<file path="src/rtl/day_of_year_counter.sv">
// Day-of-year counter: holds a day value in 1..DAY_MAX and advances it from a
// prescaled tick while running, or from a debounced step key while paused. A
// second debounced key toggles between paused and running.
module day_of_year_counter #(
    parameter int unsigned TICK_DIV        = 50000000,
    parameter int unsigned DEBOUNCE_CYCLES = 500000,
    parameter int unsigned DAY_MAX         = 99
) (
    input  logic       clk,
    input  logic       reset_n,
    input  logic       key_step_n,
    input  logic       key_run_n,
    input  logic       sw_down,
    output logic [7:0] day_tmp,
    output logic       day_change,
    output logic       running
);

    localparam int unsigned PresW = (TICK_DIV > 1) ? $clog2(TICK_DIV) : 1;
    localparam int unsigned DebW  = $clog2(DEBOUNCE_CYCLES + 1);

    localparam logic [PresW-1:0] TickLast = PresW'(TICK_DIV - 1);
    localparam logic [DebW-1:0]  DebLast  = DebW'(DEBOUNCE_CYCLES - 1);
    localparam logic [7:0]       DayMax   = 8'(DAY_MAX);

    typedef enum logic [0:0] {StPaused, StRunning} state_e;

    // Bit order in the synchronizer vectors: {sw_down, key_run_n, key_step_n}
    logic [2:0] sync1_q, sync2_q;

    logic            step_stable_q, step_stable_d;
    logic            run_stable_q, run_stable_d;
    logic [DebW-1:0] step_cnt_q, step_cnt_d;
    logic [DebW-1:0] run_cnt_q, run_cnt_d;
    logic            step_ev_q, run_ev_q;

    state_e           state_q, state_d;
    logic [PresW-1:0] pres_q, pres_d;
    logic [7:0]       day_q, day_d;
    logic             day_change_q, day_change_d;
    logic             advance;

    // One step in the selected direction; 0 is treated like 1 so it never escapes.
    function automatic logic [7:0] next_day(input logic [7:0] d, input logic down);
        if (down) begin
            return (d <= 8'd1) ? DayMax : d - 8'd1;
        end
        return (d >= DayMax) ? 8'd1 : d + 8'd1;
    endfunction

    // Two-flop synchronizers for both keys and the direction switch
    always_ff @(posedge clk or negedge reset_n) begin
        if (!reset_n) begin
            sync1_q <= 3'b111;
            sync2_q <= 3'b111;
        end else begin
            sync1_q <= {sw_down, key_run_n, key_step_n};
            sync2_q <= sync1_q;
        end
    end

    // Debounce: a level change is accepted after DEBOUNCE_CYCLES consecutive differing cycles
    always_comb begin
        step_stable_d = step_stable_q;
        step_cnt_d    = '0;
        if (sync2_q[0] != step_stable_q) begin
            if (step_cnt_q == DebLast) begin
                step_stable_d = sync2_q[0];
            end else begin
                step_cnt_d = step_cnt_q + 1'b1;
            end
        end

        run_stable_d = run_stable_q;
        run_cnt_d    = '0;
        if (sync2_q[1] != run_stable_q) begin
            if (run_cnt_q == DebLast) begin
                run_stable_d = sync2_q[1];
            end else begin
                run_cnt_d = run_cnt_q + 1'b1;
            end
        end
    end

    // Debounce state and registered press pulses (falling edge of the stable level only)
    always_ff @(posedge clk or negedge reset_n) begin
        if (!reset_n) begin
            step_stable_q <= 1'b1;
            run_stable_q  <= 1'b1;
            step_cnt_q    <= '0;
            run_cnt_q     <= '0;
            step_ev_q     <= 1'b0;
            run_ev_q      <= 1'b0;
        end else begin
            step_stable_q <= step_stable_d;
            run_stable_q  <= run_stable_d;
            step_cnt_q    <= step_cnt_d;
            run_cnt_q     <= run_cnt_d;
            step_ev_q     <= step_stable_q & ~step_stable_d;
            run_ev_q      <= run_stable_q & ~run_stable_d;
        end
    end

    // Mode FSM, prescaler and day next-state; a run event always wins over step/tick
    always_comb begin
        state_d      = state_q;
        pres_d       = '0;
        advance      = 1'b0;
        unique case (state_q)
            StPaused: begin
                if (run_ev_q) begin
                    state_d = StRunning;
                end else if (step_ev_q) begin
                    advance = 1'b1;
                end
            end
            StRunning: begin
                if (run_ev_q) begin
                    state_d = StPaused;
                end else if (pres_q == TickLast) begin
                    advance = 1'b1;
                end else begin
                    pres_d = pres_q + 1'b1;
                end
            end
            default: state_d = StPaused;
        endcase

        day_d        = advance ? next_day(day_q, sync2_q[2]) : day_q;
        day_change_d = advance;
    end

    // Mode, prescaler and day registers
    always_ff @(posedge clk or negedge reset_n) begin
        if (!reset_n) begin
            state_q      <= StPaused;
            pres_q       <= '0;
            day_q        <= 8'd1;
            day_change_q <= 1'b0;
        end else begin
            state_q      <= state_d;
            pres_q       <= pres_d;
            day_q        <= day_d;
            day_change_q <= day_change_d;
        end
    end

    assign day_tmp    = day_q;
    assign day_change = day_change_q;
    assign running    = (state_q == StRunning);

endmodule

</file>
<file path="config.mk">
export PLATFORM = asap7
export DESIGN_NAME = day_of_year_counter
export DESIGN_NICKNAME = d
export VERILOG_FILES = /design/src/rtl/day_of_year_counter.sv
export SDC_FILE = /design/constraint.sdc
export NUM_CORES = 1
export LEC_CHECK = 0
export ABC_AREA = 1
export BUFFER_PORTS_ARGS = -buffer_cell BUFx2_ASAP7_75t_R
export CAP_MARGIN = 20
export CELL_PAD_IN_SITES_DETAIL_PLACEMENT = 1
export CELL_PAD_IN_SITES_GLOBAL_PLACEMENT = 2
export CORE_ASPECT_RATIO = 0.7
export CORE_UTILIZATION = 40
export CORNER = TC
export CTS_CLUSTER_SIZE = 24
export DETAILED_ROUTE_END_ITERATION = 10
export PLACE_DENSITY_LB_ADDON = 0.1
export SYNTH_ARGS = -nofsm -noshare
export SYNTH_HDL_FRONTEND = slang
export SYNTH_SLANG_ARGS = --single-unit
</file>
<file path="constraint.sdc">
# times in ps, capacitances in fF
create_clock -name clk -period 450 [get_ports clk]
set_input_delay 90 -clock clk [delete_from_list [all_inputs] [get_ports clk]]
set_output_delay 90 -clock clk [all_outputs]
set_load 0.5 [all_outputs]
</file>
==> impl_metrics.ini, run 1 <==
[outcome]
status = finished clean

[detailed_routing]
ant_nets = 0
wl_m2_um = 647
vias = 4750
viasPerCell = 6.43
wl_um = 1350
firstDrtPassIters = 3
drt_first_iter_violations = 87
wl_m3_um = 627
drc = 0
wl_per_cell_um = 1.83
route.m4.wl_um = 57
highest_layer = M5

[final_layout]
area_growth_pct = 11.0
layoutNonFillerInstCount = 739
final_layout_size_suffix_gt1_share_pct = 16.8
n_antenna_cell = 0
layout_common_cells = DFFASRHQNx1 (84), TIEHIx1 (84), INVx1 (83), NAND2x1 (69), NOR2x1 (65)
nNetsFinal = 655

[yosys]
synth.yosys.warnings = 1
synth-adder-area-share_pct = 0
ys_seq_area_share_pct = 42.2
synth_cell_types = 26
yosys.area_share.simple_pct = 36.1
syn_inst = 550
synth_xor_area_share_pct = 4.04
synth_compound_area_share_pct = 11.3
synth_area_sq_um = 75.5
avgSynthCellArea_sq_um = 0.137
synth_comb_area_leader = simple AND/OR/NAND/NOR gates
synth-seq-cells = 84
yosysTopAreaCell = DFFASRHQNx1
synth_area_leaders = DFFASRHQNx1 (42%), NAND2x1 (8.0%), NOR2x1 (7.5%)
yosys.area.top_type_share_pct = 42.2

[sta]
period_share_pct = 69.4
slew_violations = 0
setup_viol = 0
max_freq_mhz = 3200
tightest_slew_ps = 206
rsz0062_at_grt = no
period_needed_ps = 312
fin_tns_setup_ps = 0
clock_skew_ps = 4.62
hold_viol = 0
relSlewSlack_pct = 35.8

[cts]
path_clk_slew_ps = 27
clockBufferDepth = 2
cts.sinks = 84
root_buffer = BUFx4
clkLatencyLatePin_ps = 66
cts_setup_buffers = 0
cts_tree = built
cts_hold_buf = 0
htree_levels = 3
cts_made_buffers = 9
cts_resized = 0

[floorplanning]
num_rows = 42
coreArea_sq_um = 186
die_x_um = 18.4
io_pins = 15
start_util_pct = 40.7
die_y_um = 13.5
dieArea_sq_um = 249

[pwr]
p_int_mw = 0.187
leakagePower_nw = 55.1
swShare_pct = 34.2
p_sw_mw = 0.0973
peakVddDrop_mv = 1.72
clkPwrFrac_pct = 48.6
power_density_nw_per_um2 = 3400
p_comb_share_pct = 6.5
seqPwrFrac_pct = 44.9

[worst_setup_path]
critPathArrivalTime_ps = 222
critPathTopFamily = flip-flops
crit_fanout = 7
critical_path_class = reg -> out
worstReg2RegStart = pres_q[0]
crit_start = day_tmp[3]
slowest_delay_ps = 92
crit_chain = INVx1 > BUFx2
critPathBufInv = 2
critPathLaunchType = register
endpoint_kind = primary output
slowest_stage = DFFASRHQNx1
worstPathRequired_ps = 360

[hold_path]
hp-class = in -> reg
min_from = key_step_n

[grt]
grt_max_degree = 55
grt_pass1_wl_um = 2260
gr-total-overflow = 0
grt_pass1_vias = 4595
track_usage_pct = 6.98

[placement]
dp_hpwl_um = 1010
dp.cells = 723
place.gp.congestion = 0.561
numPortBuffers = 14

[job]
maxCapViolations = 0
-- registers in the layout, summed over array words and instances (netlist names) --
register / cells
sync2_q: 3
day_change: 1
run_cnt_q: 19
run_stable_q: 1
step_cnt_q: 19
step_ev_q: 1
run_ev_q: 1
sync1_q: 3
step_stable_q: 1
day_tmp: 8
pres_q: 26
running: 1
-- logic make-up (layout without fill, tap and decap cells) --
kind of cell | Yosys count | count (layout)
buf+inv | 99 | 121
xor+xnor | 19 | 19
compound gates | 75 | 75
other cells | 1 | 84
simple gates | 272 | 272
flops | 84 | 84
-- cell usage after synthesis, drive strengths merged --
master,count
OR3,5
AO21,7
BUF,11
AND3,42
AND4,9
NOR2,73
DFFASRHQN,84
TIEHI,1
NOR3,15
AND2,30
INV,88
NAND3,19
OA21,11
XNOR2,1
XOR2,18
OAI21,31
AOI211,1
AOI22,3
AOI21,22
NAND2,72
OR4,7
-- worst paths after layout --
kind	to	slack [ps]	depth (start not counted)
max in group asynchronous	day_tmp[3]	294	2
worst min-delay path	sync1_q[0]	22	1
worst max-delay path	day_tmp[3]	138	2
min in group asynchronous	pres_q[0]	43	1
worst min register to register	sync2_q[2]	44	1
worst max register to register	pres_q[11]	145	6
-- power groups by stage --
stage	combinational [mW]	clock (mW)	sequential, mW
floorplan	0.0123	0	0.132
global placement	0.0186	0	0.132
global route	0.0203	0.150	0.128
finish	0.0186	0.138	0.128
CTS	0.0187	0.143	0.128
detailed placement	0.0187	0	0.132
-- cell type report --
cell class                 instances  area, sq um
fill                            1193          102
multi-input combinational        366         38.9
sequential                        84         31.8
inverter                          88         3.95
tie                               84         3.67
tap                               84         2.45
clock buffer                      11         1.30
timing repair buffer              17         1.30
clock inverter                     5        0.408
-- metrics by stage --
step | power (mW) | utilization [%] | area, sq um | hold WS [ps] | worst slack (ps)
after floorplan | 0.144 | - | 79.1 | 46.6 | 187
after global placement | 0.151 | 44.2 | 82.1 | 47.1 | 156
after detailed placement | 0.151 | 44.2 | 82.1 | 48.0 | 148
after CTS | 0.289 | 45.2 | 83.8 | 17.2 | 134
after global routing | 0.298 | 45.2 | 83.8 | 14.6 | 127
final | 0.285 | 45.2 | 83.8 | 21.6 | 138
-- per-layer routing --
| layer | vias to the layer above | global-route usage, % |
|---|---|---|
| M7 | - | 0 |
| M6 | 0 | 0 |
| M5 | 0 | 1.44 |
| M4 | 23 | 1.79 |
| M3 | 125 | 13.3 |
| M2 | 2742 | 17.7 |
| M1 | 1860 | - |
Power figures use the tool's default switching activity.
==> run 2: changes to the inputs <==
Clock period 450 ps to 300 ps, I/O delays scaled along.
==> impl_metrics.ini, run 2 (synthesized netlist as in run 1, its figures left out) <==
[worst_setup_path]
crit_top_cell = NOR2x2
slowest_stage = DFFASRHQNx1
critical_path_class = reg -> reg
rr_endpoint = pres_q[10]
slowest_delay_ps = 80
critPathBufInv = 1
endpoint_kind = register
critPathArrivalTime_ps = 328
crit_chain = NOR2x2 > NAND3x2 > NOR2x2 > AOI21x1 > BUFx3 > AND3x1
critPathLaunchType = register
worstReg2RegStart = pres_q[0]
worstRegToRegCells = 6
crit_start = pres_q[0]
critPathTopFamily = simple AND/OR/NAND/NOR gates
crit_fanout = 11
worstPathRequired_ps = 348
rrSetupSlack_ps = 20

[sta]
hold_viol = 0
setup_viol = 0
holdWs_ps = 6.98
max_freq_mhz = 3570
fin_tns_setup_ps = 0
slew_violations = 0
rsz0062_at_grt = no
period_share_pct = 93.4
relSlewSlack_pct = 54.1
clock_skew_ps = 4.20
timing.final.ws_setup_ps = 19.7
period_needed_ps = 280
tightest_slew_ps = 147

[placement]
dp_hpwl_um = 1070
numPortBuffers = 14
place.gp.congestion = 0.578
preCtsSetupSlack_ps = 21.8

[hold_path]
hp-class = in -> async

[outcome]
status = finished clean

[grt]
grt_pass1_vias = 4712
track_usage_pct = 7.17
grt_pass1_wl_um = 2320
gr-total-overflow = 0
grt_max_degree = 40

[pwr]
power_density_nw_per_um2 = 4830
leakagePower_nw = 58.7
peakVddDrop_mv = 2.01

[cts]
cts_resized = 0
path_clk_slew_ps = 26
htree_levels = 3
cts_tree = built
root_buffer = BUFx4
cts_made_buffers = 9
clkLatencyLatePin_ps = 65
cts.sinks = 84
clockBufferDepth = 2

[floorplanning]
dieArea_sq_um = 249
die_x_um = 18.4
num_rows = 42
io_pins = 15
start_util_pct = 40.7
coreArea_sq_um = 186
die_y_um = 13.5

[final_layout]
area_growth_pct = 13.3
layout_common_cells = DFFASRHQNx1 (84), TIEHIx1 (84), INVx1 (83), NAND2x1 (69), NOR2x1 (65)
utilization_pct = 46.1
top_register = pres_q
nNetsFinal = 678
n_fill_cell = 1250
n_antenna_cell = 0
largest_registers = pres_q (26), run_cnt_q (19), step_cnt_q (19)
largest_reg_flops = 26
final_layout_size_suffix_gt1_share_pct = 19.6

[detailed_routing]
wl_m2_um = 649
ant_nets = 0
wl_per_cell_um = 1.80
viasPerCell = 6.32
wl_um = 1370
wl_m3_um = 653
vias = 4819
route.m4.wl_um = 52
drt_first_iter_violations = 73
firstDrtPassIters = 3
drc = 0

[job]
maxCapViolations = 0
[run 2: where the power goes]
part / switching (mW) / internal (mW) / total, mW
combinational: 0.0234 / 0.00743 / 0.0308
clock: 0.115 / 0.0771 / 0.192
sequential: 0.00242 / 0.189 / 0.191
[run 2: how the worst max path moves through the flow]
stage               cells after the start  slack, ps          to
floorplan                               8         37  pres_q[21]
global placement                        6         28  pres_q[15]
detailed placement                      6         22  pres_q[15]
CTS                                     2         17  day_tmp[5]
global route                            6          6   pres_q[8]
finish                                  6         20  pres_q[10]
[run 2: stage by stage]
stage | cells | area [sq um] | total power [mW]
floorplan | 633 | 79.1 | 0.216
global placement | 743 | 83.8 | 0.228
detailed placement | 743 | 83.8 | 0.228
CTS | 762 | 85.6 | 0.420
global route | 762 | 85.6 | 0.434
finish | 762 | 85.6 | 0.414
[run 2: worst register-to-register path, stage delays in order, from the launching register on]
cell and delay (ps):
DFFASRHQNx1 80, NOR2x2 32, NAND3x2 37, NOR2x2 24
AOI21x1 23, BUFx3 34, AND3x1 32
[run 2: per-layer routing]
| layer | GRT usage [%] | part of all wire, % |
|---|---|---|
| M2 | 18.0 | 47 |
| M3 | 13.7 | 48 |
| M4 | 2.23 | 3.8 |
| M5 | 1.11 | 1.2 |
| M6 | 0 | 0 |
| M7 | 0 | 0 |
[run 2: final cells by class]
type	instances	area (sq um)	area share, %
tie cells	84	3.67	4.29
clock buffers	12	1.24	1.45
flip-flops and latches	84	31.8	37.2
inverters	88	3.95	4.62
clock inverters	4	0.292	0.341
repair buffers	40	3.27	3.82
multi-input cells	366	38.9	45.4
well taps	84	2.45	2.86
[run 2: repair_timing]
item | 4_1_cts | 5_1_grt
hold buffers | 3 | 0
setup buffers | 0 | 0
endpoints found under the setup margin | 0 | 0
endpoints found under the hold margin | 3 | 0
